<file path="config.mk">
export PLATFORM = asap7
export DESIGN_NAME = fxp8s_result_buffer_flat
export DESIGN_NICKNAME = d
export VERILOG_FILES = /design/src/rtl/fxp8s_result_buffer_if.sv /design/src/rtl/fxp8s_result_buffer.sv /design/src/flat_wrapper.sv
export SDC_FILE = /design/constraint.sdc
export NUM_CORES = 1
export LEC_CHECK = 0
export ABC_AREA = 1
export BUFFER_PORTS_ARGS = -buffer_cell BUFx4_ASAP7_75t_R
export CELL_PAD_IN_SITES_DETAIL_PLACEMENT = 0
export CELL_PAD_IN_SITES_GLOBAL_PLACEMENT = 1
export CORE_MARGIN = 2
export CORE_UTILIZATION = 51
export CORNER = WC
export CTS_CLUSTER_SIZE = 14
export DETAILED_ROUTE_END_ITERATION = 8
export GPL_ROUTABILITY_DRIVEN = 0
export PLACE_DENSITY = 0.84
export SLEW_MARGIN = 20
export SYNTH_ARGS = -nofsm -noshare
export SYNTH_HDL_FRONTEND = slang
export SYNTH_SLANG_ARGS = --single-unit
</file>
<file path="constraint.sdc">
# times in ps, capacitances in fF
create_clock -name clk -period 1080 [get_ports clk]
set_input_delay 162 -clock clk [delete_from_list [all_inputs] [get_ports clk]]
set_output_delay 162 -clock clk [all_outputs]
set_load 2 [all_outputs]
</file>
<file path="src/rtl/fxp8s_result_buffer_if.sv">
// Stream bundle around the result buffer: PE-array result stream in,
// re-framed matrix stream out, plus the sticky framing error flag.
interface fxp8s_result_buffer_if;
  logic       en_in_data;
  logic       rdy_in_data;
  logic       in_mat;
  logic       in_new_row;
  logic [7:0] in_data;

  logic       en_out_data;
  logic       rdy_out_data;
  logic       out_mat;
  logic       out_new_row;
  logic       out_mat_done;
  logic [7:0] out_data;

  logic       framing_err;

  // master drives words into the buffer and takes the re-streamed matrix
  modport master (
    output en_in_data, in_mat, in_new_row, in_data, rdy_out_data,
    input  rdy_in_data, en_out_data, out_mat, out_new_row, out_mat_done,
           out_data, framing_err
  );

  modport slave (
    input  en_in_data, in_mat, in_new_row, in_data, rdy_out_data,
    output rdy_in_data, en_out_data, out_mat, out_new_row, out_mat_done,
           out_data, framing_err
  );
endinterface

</file>
<file path="src/rtl/fxp8s_result_buffer.sv">
// Ping-pong capture of 3x3 fxp8s result matrices with optional ReLU and
// negative-zero cleanup, re-streamed in PE-array input framing.
module fxp8s_result_buffer #(
  parameter bit RELU      = 1'b1,
  parameter bit TRANSPOSE = 1'b0
) (
  input  logic                 clk,
  input  logic                 rst,
  fxp8s_result_buffer_if.slave bus
);

  localparam logic [3:0] LAST_IDX = 4'd8;

  logic [7:0] r_mem [2][9];
  logic [1:0] r_full;
  logic [1:0] r_tag;
  logic       r_wr_bank;
  logic       r_rd_bank;
  logic [3:0] r_wr_idx;
  logic [3:0] r_rd_idx;
  logic       r_rdy_in;
  logic       r_err;

  logic       w_wr_fire;
  logic       w_wr_last;
  logic       w_rd_fire;
  logic       w_rd_last;
  logic       w_en_out;
  logic       w_frame_err;
  logic [7:0] w_wr_word;
  logic [3:0] w_rd_addr;
  logic [1:0] w_full_nxt;
  logic       w_wr_bank_nxt;

  function automatic logic [7:0] f_clean(input logic [7:0] d);
    if (d[6:0] == 7'd0) return 8'h00;
    if (RELU && d[7])   return 8'h00;
    return d;
  endfunction

  assign w_wr_fire = bus.en_in_data & r_rdy_in;
  assign w_wr_last = (r_wr_idx == LAST_IDX);
  assign w_en_out  = r_full[r_rd_bank];
  assign w_rd_fire = w_en_out & bus.rdy_out_data;
  assign w_rd_last = (r_rd_idx == LAST_IDX);
  assign w_wr_word = f_clean(bus.in_data);

  // Row starts must sit at idx 0/3/6 and the tag must not change mid-frame.
  assign w_frame_err = (bus.in_new_row != (r_wr_idx % 4'd3 == 4'd0)) |
                       ((r_wr_idx != 4'd0) & (bus.in_mat != r_tag[r_wr_bank]));

  always_comb begin
    // NOTE: every combinational output gets a default first, so no path
    // leaves it unassigned and no latch is inferred.
    w_full_nxt    = r_full;
    w_wr_bank_nxt = r_wr_bank;
    if (w_wr_fire && w_wr_last) begin
      w_full_nxt[r_wr_bank] = 1'b1;
      w_wr_bank_nxt         = ~r_wr_bank;
    end
    // A completing write and a completing read always target different banks.
    if (w_rd_fire && w_rd_last) w_full_nxt[r_rd_bank] = 1'b0;
  end

  always_comb begin
    w_rd_addr = r_rd_idx;
    if (TRANSPOSE) w_rd_addr = 4'((r_rd_idx % 4'd3) * 4'd3 + r_rd_idx / 4'd3);
  end

  // Bank storage and tags.
  always_ff @(posedge clk or posedge rst) begin
    if (rst) begin
      // NOTE: the banks are cleared on reset so a freshly reset buffer can
      // never leak a previous layer's results; this is only 18 bytes.
      for (int b = 0; b < 2; b++) begin
        for (int i = 0; i < 9; i++) r_mem[b][i] <= 8'h00;
      end
      r_tag <= 2'b00;
    end else if (w_wr_fire) begin
      // NOTE: sequential state uses non-blocking assignments only, so every
      // register samples pre-edge values regardless of block ordering.
      r_mem[r_wr_bank][r_wr_idx] <= w_wr_word;
      if (r_wr_idx == 4'd0) r_tag[r_wr_bank] <= bus.in_mat;
    end
  end

  // Write pointer and sticky framing error.
  always_ff @(posedge clk or posedge rst) begin
    if (rst) begin
      r_wr_idx  <= 4'd0;
      r_wr_bank <= 1'b0;
      r_err     <= 1'b0;
    end else if (w_wr_fire) begin
      r_wr_idx  <= w_wr_last ? 4'd0 : r_wr_idx + 4'd1;
      r_wr_bank <= w_wr_bank_nxt;
      if (w_frame_err) r_err <= 1'b1;
    end
  end

  // Read pointer.
  always_ff @(posedge clk or posedge rst) begin
    if (rst) begin
      r_rd_idx  <= 4'd0;
      r_rd_bank <= 1'b0;
    end else if (w_rd_fire) begin
      r_rd_idx <= w_rd_last ? 4'd0 : r_rd_idx + 4'd1;
      if (w_rd_last) r_rd_bank <= ~r_rd_bank;
    end
  end

  // Full flags; ready is registered so there is no path from rdy_out_data.
  always_ff @(posedge clk or posedge rst) begin
    if (rst) begin
      r_full   <= 2'b00;
      r_rdy_in <= 1'b0;
    end else begin
      r_full   <= w_full_nxt;
      r_rdy_in <= ~w_full_nxt[w_wr_bank_nxt];
    end
  end

  assign bus.rdy_in_data  = r_rdy_in;
  assign bus.en_out_data  = w_en_out;
  assign bus.out_data     = w_en_out ? r_mem[r_rd_bank][w_rd_addr] : 8'h00;
  assign bus.out_mat      = w_en_out & r_tag[r_rd_bank];
  assign bus.out_new_row  = w_en_out & (r_rd_idx % 4'd3 == 4'd0);
  assign bus.out_mat_done = w_en_out & w_rd_last;
  assign bus.framing_err  = r_err;

endmodule

</file>
<file path="src/flat_wrapper.sv">
// flat-port wrapper written by rule: the top's interface ports become plain ports
module fxp8s_result_buffer_flat 
#(
  parameter bit RELU      = 1'b1,
  parameter bit TRANSPOSE = 1'b0
)
  (clk, rst, bus_en_in_data, bus_in_mat, bus_in_new_row, bus_in_data, bus_rdy_out_data, bus_rdy_in_data, bus_en_out_data, bus_out_mat, bus_out_new_row, bus_out_mat_done, bus_out_data, bus_framing_err);
  fxp8s_result_buffer_if bus_i ();
  input  logic clk;
  input  logic rst;
  input wire logic [$bits(bus_i.en_in_data)-1:0] bus_en_in_data;
  input wire logic [$bits(bus_i.in_mat)-1:0] bus_in_mat;
  input wire logic [$bits(bus_i.in_new_row)-1:0] bus_in_new_row;
  input wire logic [$bits(bus_i.in_data)-1:0] bus_in_data;
  input wire logic [$bits(bus_i.rdy_out_data)-1:0] bus_rdy_out_data;
  output wire logic [$bits(bus_i.rdy_in_data)-1:0] bus_rdy_in_data;
  output wire logic [$bits(bus_i.en_out_data)-1:0] bus_en_out_data;
  output wire logic [$bits(bus_i.out_mat)-1:0] bus_out_mat;
  output wire logic [$bits(bus_i.out_new_row)-1:0] bus_out_new_row;
  output wire logic [$bits(bus_i.out_mat_done)-1:0] bus_out_mat_done;
  output wire logic [$bits(bus_i.out_data)-1:0] bus_out_data;
  output wire logic [$bits(bus_i.framing_err)-1:0] bus_framing_err;
  assign bus_i.en_in_data = bus_en_in_data;
  assign bus_i.in_mat = bus_in_mat;
  assign bus_i.in_new_row = bus_in_new_row;
  assign bus_i.in_data = bus_in_data;
  assign bus_i.rdy_out_data = bus_rdy_out_data;
  assign bus_rdy_in_data = bus_i.rdy_in_data;
  assign bus_en_out_data = bus_i.en_out_data;
  assign bus_out_mat = bus_i.out_mat;
  assign bus_out_new_row = bus_i.out_new_row;
  assign bus_out_mat_done = bus_i.out_mat_done;
  assign bus_out_data = bus_i.out_data;
  assign bus_framing_err = bus_i.framing_err;
  fxp8s_result_buffer #(.RELU(RELU), .TRANSPOSE(TRANSPOSE)) u_core (.clk(clk), .rst(rst), .bus(bus_i));
endmodule
</file>
# Word level (Yosys, flattened, before mapping)
# Index checks and enable logic that the tools add are counted.
# Widths: inputs -> output; s select.
# op_classes
n_bitwise	17
n_addsub	2
eq_ne	4
reduce_logical	14
muxes	37
n_div	2
order_cmp	11
# op_table
cell	count
$mux 72	4
$bwmux 144	1
$demux 72 s1	1
$mux 8	8
$bmux 8 s4	1
$demux 8 s4	1
$mux 1	14
$logic_not 4->1	3
$ge 5x5->1 const B	2
$not 4->5	2
$add 4x1->4 const B	2
$eq 4x4->1 const B	2
$mod 4x2->4 const B	2
$mux 4	2
$logic_not 7->1	1
$and 1x1->1	6
$logic_and 1x1->1	6
$lt 1x2->1 const B	3
$reduce_and 2->1	3
$lt 5x1->1 const B	1
$ge 2x2->1 const B	2
$mux 2	2
$not 1->2	2
$reduce_bool 4->1	1
other kinds (10)	15
# word_totals
regBits	160
elab_cells	113
out_inout_bits	14

# Longest topological paths before layout
# Gate-level depths: netlist of the first run.
# depth
depth_word	11
depth_mapped	9

# Worst setup path after synthesis of the first run
# OpenSTA, ideal clock, no wires.
# synth_path
path_kind	register to output
from	register u_core.r_rd_idx[0]
to	output port bus_out_data[5]
arrival_time_ps	382.6
path_stages_with_launch	7
required_ps	918.0
path_slack_ps	535.4
cell_sequence	DFFASRHQNx1 NOR2x1 INVx1 OR3x1 NAND2x1 OAI21x1 AOI21x1
# synth_via
elab_chain_len	5
# synth_rtl
element	line_no	text
start: declaration	fxp8s_result_buffer.sv:20	logic [3:0] r_rd_idx;
start signal: assignment	fxp8s_result_buffer.sv:106	r_rd_idx <= w_rd_last ? 4'd0 : r_rd_idx + 4'd1;
$not 4->5 (implied by the code)	fxp8s_result_buffer.sv:124	assign bus.out_data = w_en_out ? r_mem[r_rd_bank][w_rd_addr] : 8'h00;
$bmux 8 s4	fxp8s_result_buffer.sv:124	
$mux 8 (implied by the code) (2 in series)	fxp8s_result_buffer.sv:124	
$mux 8	fxp8s_result_buffer.sv:124	
end: declaration	flat_wrapper.sv:21	output wire logic [$bits(bus_i.out_data)-1:0] bus_out_data;
# Every way passes these cells. The select of a mux whose other input is x is not followed.

# Worst setup path after layout of the first run
# layout_path
from	register u_core.r_rd_bank
to	output port bus_out_data[3]
# layout_via
elab_chain_len	8
word_cells_on_any_way	10
cone_classes	mux: 9; bitwise: 1
# layout_rtl
element	line_no	text
start: declaration	fxp8s_result_buffer.sv:18	logic r_rd_bank;
start signal: assignment	fxp8s_result_buffer.sv:107	if (w_rd_last) r_rd_bank <= ~r_rd_bank;
$not 1->2 (implied by the code)	fxp8s_result_buffer.sv:124	
$mux 72 (implied by the code) (3 in series)	fxp8s_result_buffer.sv:124	
$bmux 8 s4	fxp8s_result_buffer.sv:124	
$mux 8 (implied by the code) (2 in series)	fxp8s_result_buffer.sv:124	
$mux 8 *	fxp8s_result_buffer.sv:124	
# Every way passes the cells marked *; elsewhere a longest branch is shown, timed or not. The select of a mux whose other input is x is not followed.

==> results of run 1 <==
## path summary, 6_finish.rpt
kind                                                    startpoint                                  to  slack, ps  depth (start not counted)
worst max-delay path                  u_core.r_rd_bank$_DFFE_PP0P_                     bus_out_data[3]        207                         10
worst min-delay path            u_core.bus.framing_err$_DFFE_PP0P_  u_core.bus.framing_err$_DFFE_PP0P_         81                          1
worst max register to register        u_core.r_wr_bank$_DFFE_PP0P_       u_core.r_mem[121]$_DFFE_PP0P_        561                          4
worst min register to register  u_core.bus.framing_err$_DFFE_PP0P_  u_core.bus.framing_err$_DFFE_PP0P_         81                          1
max in group asynchronous                                      rst        u_core.r_mem[75]$_DFFE_PP0P_        777                          3
min in group asynchronous                                      rst        u_core.r_mem[62]$_DFFE_PP0P_         83                          2
## Yosys cell counts, drive strengths merged
cell / count / area [um2]
OR3: 31 / 2.71
TIELO: 1 / 0.0437
INV: 88 / 3.94
BUF: 44 / 3.89
DFFASRHQN: 142 / 53.8
AND3: 15 / 1.44
NOR2: 164 / 14.5
AOI22: 2 / 0.292
AND2: 93 / 8.19
XOR2: 4 / 0.642
NOR3: 22 / 3.53
OA21: 51 / 5.21
OAI21: 14 / 1.63
AOI21: 17 / 1.98
NAND2: 108 / 9.97
TIEHI: 1 / 0.0437
AO21: 95 / 8.31
## metal layers
layer  GRT usage  vias to the layer above  part of all wire
M3         0.167                      427              0.50
M2         0.207                     4536              0.40
M1             -                     2975                 -
M7             0                        -                 0
M6             0                        0                 0
M4        0.0146                       49             0.079
M5        0.0206                        0             0.023
## worst max-delay path, cell delays in order, from the launching register on
cell	delay, ps
DFFASRHQNx1	93
BUFx2	90
BUFx5	76
BUFx16f	43
BUFx16f	52
AND2x2	39
OR3x1	47
NAND2x1	28
OAI21x1	20
AOI21x1	30
BUFx4	48
## final cells by class
class | count | area [um2] | share of cell area
tie cells | 143 | 6.25 | 0.0462
well taps | 112 | 3.27 | 0.0241
clock buffers | 19 | 3.75 | 0.0277
clock inverters | 13 | 1.50 | 0.0111
flip-flops and latches | 142 | 53.8 | 0.397
repair buffers | 42 | 4.55 | 0.0336
inverters | 88 | 3.98 | 0.0294
multi-input cells | 616 | 58.4 | 0.431
## layout by cell type (no fill, tap or decap)
master        instances
AND2x4                1
BUFx2                10
CKINVDCx5p33          1
INVx5                 1
OR3x1                31
BUFx16f               2
NOR2x2                2
INVx4                 6
BUFx6f                2
BUFx5                 2
AND2x2               92
TIEHIx1             142
AND3x1               13
BUFx8                 1
INVx3                 2
AO21x1               95
DFFASRHQNx1         142
NAND2x1              99
NOR2x1              162
NOR3x1               22
BUFx10               17
AOI21x1              17
TIELOx1               1
AND3x2                1
XOR2x2                4
INVx2                 3
NAND2x2               9
BUFx4                27
INVx1                83
INVx6                 5
AOI22x1               2
AND3x4                1
OA21x2               51
OAI21x1              14
## flip-flops by register name, indices dropped and copies added, names as in the netlist
register                count
u_core.r_wr_idx             4
u_core.r_wr_bank            1
u_core.r_rd_bank            1
u_core.r_full               2
u_core.r_mem              126
u_core.bus.framing_err      1
u_core.r_rd_idx             4
u_core.r_tag                2
u_core.bus.rdy_in_data      1
## metrics by stage
step                      instance area (um2)  instances  worst slack (ps)  hold slack [ps]  total power [uW]
after floorplan                           126       1033               241             78.0               450
after global placement                    129       1139               335             81.0               486
after detailed placement                  130       1141               338             82.4               489
after CTS                                 135       1173               201             78.4               606
after global routing                      136       1175               177             74.0               631
final                                     136       1175               207             81.0               609
## cells by family after synthesis
kind of cell | synth area share
DFF | 0.448
buffers and inverters | 0.0652
and+or+nand+nor | 0.336
other | 0.000728
AOI/OAI and AO/OA | 0.145
xor gates and xnor gates | 0.00534
## power groups by stage
| stage | clock network [uW] | logic [uW] | registers, uW |
|---|---|---|---|
| global route | 122 | 305 | 205 |
| floorplan | 0 | 248 | 201 |
| detailed placement | 0 | 285 | 204 |
| CTS | 118 | 286 | 202 |
| global placement | 0 | 281 | 205 |
| finish | 117 | 290 | 202 |
==> flow_summary.yaml, run 1 <==
floorplanning:
  die_area_um2: 374
  die_width_um: 19.3
  core_area_um2: 231
  start_util: 0.520
  io_pins: 28
  rows: 56
  die_h_um: 19.3
synthesis:
  syn_area_um2: 120
  ys_warn_count: 1
  syn_inst: 892
  synth_seq_cells: 142
  synthDistinctLibCells: 27
  syn_avg_cell_area_um2: 0.135
  ys_seq_area_frac: 0.448
clocking:
  cts_sinks: 142
  cts_hold_buffers: 0
  cts_setup_buffers: 0
  root_buffer: "BUFx4"
  htreeDepth: 4
  numCtsBuffers: 17
  cts_tree: "built"
  path_clk_slew_ps: 25
  cts_buffer_depth: 2
  insertion_delay_ps: 125
  cts_resized: 0
timing:
  clock.fmax_ghz: 1.15
  rsz0062_at_grt: "false"
  slew_headroom: 0.217
  min_period_ps: 873
  hold_viol: 0
  drv_slew: 0
  setup_violations: 0
  fin_skew_ps: 8.93
  tightest_slew_ps: 251
  fin_crit_sh: 0.808
  fin_tns_setup_ps: 0
finish:
  area_growth_pct: 12.8
  diodes: 0
  drive_gt1_frac: 0.226
  fin_util: 0.586
  num-fill-cells: 1244
  fin_nets: 1064
setup_path:
  cp_max_fo: 40
  cp-start-kind: "flip-flop"
  worstSetupPathType: "reg2out"
  critPathRequiredTime_ps: 918
  end_kind: "output port"
  cp.arrival_ps: 711
global_route:
  grt_pass1_vias: 6964
  grt.overflow.total: 0
  grt_first_pass_wirelength_um: 3910
  grt_max_degree: 82
  grt_usage: 0.0839
pwr:
  clkPwrFrac: 0.192
  switching_share: 0.390
  power_switching_uw: 238
  p_per_area_nw_per_um2: 4500
  p_int_uw: 370
  seq_power_share: 0.332
  combPwrFrac: 0.477
  power.leakage_uw: 1.38
  vdd_drop_max_v: 0.00158
detailed_routing:
  drt-total-wl_um: 2530
  drt-m2-wl_um: 1020
  ant_nets: 0
  viasPerCell: 6.80
  drc: 0
  dr.first_iter.drc_count: 229
  wl_per_cell_um: 2.15
  first_pass_iters: 3
  num_vias: 7987
  wl_m4_um: 199
  m3_length_um: 1260
run:
  cap_violations: 0
status:
  outcome: "finished clean"
placed_design:
  hpwl_um: 1710
  port_buffers: 26
worst_hold_path:
  hold_path_class: "reg2reg"
Power figures use the tool's default switching activity.
==> run 2, diff against run 1 <==
--- a/config.mk
+++ b/config.mk
@@ -10,12 +10,12 @@
 export CELL_PAD_IN_SITES_DETAIL_PLACEMENT = 0
 export CELL_PAD_IN_SITES_GLOBAL_PLACEMENT = 1
 export CORE_MARGIN = 2
-export CORE_UTILIZATION = 51
+export CORE_UTILIZATION = 46
 export CORNER = WC
 export CTS_CLUSTER_SIZE = 14
 export DETAILED_ROUTE_END_ITERATION = 8
 export GPL_ROUTABILITY_DRIVEN = 0
-export PLACE_DENSITY = 0.84
+export PLACE_DENSITY = 0.81
 export SLEW_MARGIN = 20
 export SYNTH_ARGS = -nofsm -noshare
 export SYNTH_HDL_FRONTEND = slang
==> constraint.sdc (replaced) <==
# times in ps, capacitances in fF
create_clock -name clk -period 710 [get_ports clk]
set_input_delay 106.5 -clock clk [delete_from_list [all_inputs] [get_ports clk]]
set_output_delay 106.5 -clock clk [all_outputs]
set_load 2 [all_outputs]
==> run 2 against run 1 <==
Against the previous run:
- power rose by 54%
- design area rose by 1.5%
- clock power rose by 60%
- cell count rose by 1.2%
- via count rose by 0.31%
- register-to-register slack got worse by 340 ps
- sequential power rose by 52%
- global-route usage fell by 0.71 points
- utilization fell by 5.0 points
- die area rose by 8.6%
- routed wire length rose by 0.47%
- sequential cell count did not move
- critical path type unchanged
==> flow_summary.yaml, run 2 (same netlist as run 1, synthesis figures left out) <==
detailed_routing:
  viasPerCell: 6.74
  wl_per_cell_um: 2.14
  ant_nets: 0
  drc: 0
  drt-total-wl_um: 2540
  num_vias: 8012
  m3_length_um: 1240
  wl_m4_um: 206
  dr.first_iter.drc_count: 145
  first_pass_iters: 4
  drt-m2-wl_um: 1040
setup_path:
  path_common_cell: "AOI21x1"
  worstSetupPathType: "reg2out"
  crit_slowest_cell: "DFFASRHQNx1"
  worstPathCellList: "NAND2x2 -> OR3x1 -> INVx1 -> AND2x2 -> AOI21x1 -> AOI21x1 -> BUFx4"
  critPathRequiredTime_ps: 604
  cp-start-kind: "flip-flop"
  cp_slowest_stage_delay_ps: 132
  cp_max_fo: 10
  end_kind: "output port"
  cp.arrival_ps: 581
pwr:
  power.leakage_uw: 1.39
  vdd_drop_max_v: 0.00227
  power.total_uw: 938
  p_per_area_nw_per_um2: 6820
finish:
  fin_util: 0.536
  diodes: 0
  drive_gt1_frac: 0.233
  largest_reg_flops: 126
  top_register: "u_core.r_mem"
  fin_area_um2: 138
  fin_cells: 1189
  layout_commonest_cell: "NOR2x1"
  area_growth_pct: 14.5
  num-fill-cells: 1411
  fin_nets: 1072
  final_cell_mix: "162 x NOR2x1, 142 x DFFASRHQNx1, 142 x TIEHIx1"
  reg_top3: "u_core.r_mem x126, u_core.r_rd_idx x4, u_core.r_wr_idx x4"
timing:
  slew_headroom: 0.284
  fin_crit_sh: 0.968
  clock.fmax_ghz: 1.45
  fin_skew_ps: 8.35
  hold_viol: 0
  drv_slew: 0
  tightest_slew_ps: 229
  setup_violations: 0
  timing.hold.ws_ps: 24.9
  min_period_ps: 688
floorplanning:
  io_pins: 28
  die_width_um: 20.2
  start_util: 0.469
  rows: 59
  die_area_um2: 406
  core_area_um2: 256
  die_h_um: 20.2
worst_hold_path:
  hold_path_class: "in2reg"
run:
  cap_violations: 0
global_route:
  grt_pass1_vias: 7011
  grt.overflow.total: 0
  grt_max_degree: 84
  grt_first_pass_wirelength_um: 3960
  grt_usage: 0.0768
clocking:
  cts_sinks: 142
  numCtsBuffers: 17
  insertion_delay_ps: 126
  cts_tree: "built"
  path_clk_slew_ps: 26
  cts_buffer_depth: 2
  htreeDepth: 4
  root_buffer: "BUFx4"
placed_design:
  hpwl_um: 1790
  dp_cells: 1155
  port_buffers: 26
  dpl_cell_area_um2: 131
status:
  outcome: "finished clean"
[run 2: critical path: cells and delay by family (launching register included)]
| kind | cells | cell delay [ps] |
|---|---|---|
| AOI/OAI and AO/OA | 2 | 41 |
| buffers and inverters | 2 | 104 |
| DFF | 1 | 132 |
| and+or+nand+nor | 3 | 176 |
[run 2: layer usage]
metal	up-vias	GRT usage	share of wire
M4	47	0.0142	0.081
M7	-	0	0
M1	2991	-	-
M2	4555	0.192	0.41
M6	0	0	0
M3	419	0.152	0.49
M5	0	0.0164	0.020
[run 2: what timing repair did]
action / 4_1_cts / 5_1_grt
hold endpoints to repair: 0 / 0
hold buffers: 0 / 0
pin swaps: 0 / 0
gates resized for setup: 2 / 1
setup buffers: 1 / 1
setup endpoints to repair: 7 / 6
[run 2: through the flow]
stage	setup WS (ps)	TNS, ps
6_report	22.4	0
5_1_grt	-0.503	-0.753
4_1_cts	12.1	0
3_5_place_dp	126	0
3_3_place_gp	129	0
2_1_floorplan	221	0
[run 2: final cells by class]
class,count,area (um2),share of cell area
tie cells,143,6.25,0.0455
multi-input cells,616,58.5,0.425
repair buffers,50,4.91,0.0357
clock inverters,14,2.99,0.0217
well taps,118,3.44,0.0250
inverters,88,4.01,0.0292
clock buffers,18,3.57,0.0260
flip-flops and latches,142,53.8,0.391
[run 2: path summary, 6_finish.rpt]
| kind | startpoint | end | slack [ps] | cells past startpoint |
|---|---|---|---|---|
| setup reg to reg | u_core.r_wr_bank$_DFFE_PP0P_ | u_core.r_mem[123]$_DFFE_PP0P_ | 217 | 4 |
| setup / recovery | u_core.r_rd_idx[1]$_DFFE_PP0P_ | bus_out_data[4] | 22 | 7 |
| max in group asynchronous | rst | u_core.r_tag[1]$_DFFE_PP0P_ | 482 | 3 |
| min in group asynchronous | rst | u_core.r_mem[25]$_DFFE_PP0P_ | 34 | 2 |
| hold / removal | bus_in_mat | u_core.r_tag[0]$_DFFE_PP0P_ | 25 | 2 |
| hold reg to reg | u_core.bus.framing_err$_DFFE_PP0P_ | u_core.bus.framing_err$_DFFE_PP0P_ | 82 | 1 |
[run 2: where the power goes]
group | internal [uW] | leakage [uW] | switching, uW
clock | 95.0 | 0.104 | 91.6
combinational | 207 | 0.928 | 235
sequential | 261 | 0.361 | 45.5
total | 564 | 1.39 | 372
==> run 3, diff against run 2 <==
--- a/config.mk
+++ b/config.mk
@@ -10,12 +10,13 @@
 export CELL_PAD_IN_SITES_DETAIL_PLACEMENT = 0
 export CELL_PAD_IN_SITES_GLOBAL_PLACEMENT = 1
 export CORE_MARGIN = 2
-export CORE_UTILIZATION = 46
+export CORE_UTILIZATION = 27
 export CORNER = WC
 export CTS_CLUSTER_SIZE = 14
 export DETAILED_ROUTE_END_ITERATION = 8
 export GPL_ROUTABILITY_DRIVEN = 0
-export PLACE_DENSITY = 0.81
+export PLACE_DENSITY = 0.54
+export REMOVE_ABC_BUFFERS = 1
 export SLEW_MARGIN = 20
 export SYNTH_ARGS = -nofsm -noshare
 export SYNTH_HDL_FRONTEND = slang
==> run 3 against run 2 <==
Against the previous run:
- sequential power hardly changed
- clock skew is 1.2 ps lower
- first-iteration DRC count is 6.2% higher
- routed wire length is 17% higher
- via count is 1.2% lower
- register-to-register slack worse by 4 ps
- utilization is 22 points lower
- critical path depth is 1 higher
- critical path type unchanged
- largest cell class unchanged
- highest routed layer unchanged
==> flow_summary.yaml, run 3 (same netlist as run 1, synthesis figures left out) <==
clocking:
  cts_tree: "built"
  htreeDepth: 4
  root_buffer: "BUFx4"
  cts_buffer_depth: 2
  cts_sinks: 142
  insertion_delay_ps: 128
  numCtsBuffers: 17
  cts_hold_buffers: 0
  path_clk_slew_ps: 24
detailed_routing:
  dr.first_iter.drc_count: 154
  viasPerCell: 6.49
  wl_per_cell_um: 2.43
  drt-total-wl_um: 2970
  first_pass_iters: 3
  ant_nets: 0
  num_vias: 7917
  drc: 0
finish:
  fin_util: 0.314
  drive_gt1_frac: 0.234
  layout_commonest_cell: "NOR2x1"
  top_register: "u_core.r_mem"
  largest_reg_flops: 126
  fin_cells: 1220
  fin_area_um2: 137
  num-fill-cells: 2061
  area_growth_pct: 14.3
  fin_nets: 1068
  final_cell_mix: "160 x NOR2x1, 142 x DFFASRHQNx1, 142 x TIEHIx1"
  diodes: 0
  reg_top3: "u_core.r_mem x126, u_core.r_rd_idx x4, u_core.r_wr_idx x4"
placed_design:
  dp_cells: 1184
  hpwl_um: 2070
  dpl_cell_area_um2: 131
  port_buffers: 26
timing:
  slew_headroom: 0.360
  fin_crit_sh: 0.953
  min_period_ps: 677
  clock.fmax_ghz: 1.48
  timing.hold.ws_ps: 24.3
  hold_viol: 0
  tightest_slew_ps: 205
  fin_skew_ps: 7.12
  setup_violations: 0
  drv_slew: 0
setup_path:
  end_kind: "output port"
  worstSetupPathType: "reg2out"
  cp-start-kind: "flip-flop"
  cp_max_fo: 10
  cp.arrival_ps: 570
  critPathRequiredTime_ps: 604
  reg2reg_setup_slack_ps: 213
floorplanning:
  core_area_um2: 437
  start_util: 0.275
  die_width_um: 25.1
  io_pins: 28
  die_area_um2: 630
  die_h_um: 25.1
  rows: 77
pwr:
  combPwrFrac: 0.480
  switching_share: 0.386
  vdd_drop_max_v: 0.00172
  p_per_area_nw_per_um2: 6870
  power.total_uw: 943
  seq_power_share: 0.324
  power.leakage_uw: 1.40
  clkPwrFrac: 0.196
  p_int_uw: 578
  power_switching_uw: 364
global_route:
  grt_pass1_vias: 6874
  grt_max_degree: 74
  grt_usage: 0.0563
  grt_first_pass_wirelength_um: 4350
  grt.overflow.total: 0
status:
  outcome: "finished clean"
run:
  cap_violations: 0
worst_hold_path:
  hold_path_class: "in2reg"
==> run 3: cell types whose count changed in the layout (fill, tap and decap cells not counted), sizes merged <==
cell | before | now
CKINVDC | 6 | 0
BUF | 68 | 70
INV | 96 | 95
==> run 3: timing repair <==
| item | 4_1_cts | 5_1_grt |
|---|---|---|
| setup endpoints to repair | 7 | 9 |
| cloned | 0 | 1 |
| pin swaps | 0 | 1 |
| setup buffers | 0 | 4 |
| resized for setup | 5 | 13 |
| hold endpoints to repair | 0 | 0 |
==> run 3: worst max-delay path, stage by stage (launching register included) <==
cell and delay (ps):
DFFASRHQNx1 113, INVx1 42, NAND2x2 50, BUFx2 58
OR3x1 51, NAND2x1 24, OAI21x1 19, AOI21x1 33
BUFx4 49
==> run 3: per-layer routing <==
layer | GRT usage | vias to the layer above | wire (um)
M1 | - | 2982 | -
M2 | 0.149 | 4626 | 1440
M4 | 0.0184 | 31 | 179
M5 | 0.00991 | 0 | 31
M7 | 0 | - | 0
M6 | 0 | 0 | 0
M3 | 0.0990 | 278 | 1320
==> run 3: worst paths after layout <==
check	startpoint	end	depth (start not counted)
min reg2reg	u_core.bus.framing_err$_DFFE_PP0P_	u_core.bus.framing_err$_DFFE_PP0P_	1
max in group asynchronous	rst	u_core.r_full[1]$_DFF_PP0_	3
min	bus_in_mat	u_core.r_tag[0]$_DFFE_PP0P_	2
max reg2reg	u_core.r_wr_bank$_DFFE_PP0P_	u_core.r_mem[121]$_DFFE_PP0P_	4
min in group asynchronous	rst	u_core.r_mem[24]$_DFFE_PP0P_	2
max	u_core.r_rd_idx[0]$_DFFE_PP0P_	bus_out_data[5]	8
==> run 3: metrics by stage <==
| step | setup WS (ps) | setup TNS, ps |
|---|---|---|
| after global routing | -0.463 | -0.463 |
| final | 33.4 | 0 |
| after floorplan | -608 | -21092 |
| after detailed placement | 123 | 0 |
| after CTS | -3.31 | -5.74 |
| after global placement | 129 | 0 |
==> run 3: area by class of cell <==
type / count / area (um2) / share of cell area
multi-input cells: 616 / 58.7 / 0.428
clock buffers: 24 / 4.64 / 0.0338
well taps: 154 / 4.49 / 0.0327
repair buffers: 46 / 4.72 / 0.0344
inverters: 88 / 4.02 / 0.0293
clock inverters: 7 / 0.569 / 0.00414
tie cells: 143 / 6.25 / 0.0456
flip-flops and latches: 142 / 53.8 / 0.392
==> run 3: power by group through the flow <==
stage               logic, uW  clock network (uW)  registers (uW)
finish                    453                 185             305
floorplan                 369                   0             327
global route              479                 195             310
CTS                       443                 188             308
detailed placement        441                   0             310
global placement          443                   0             311
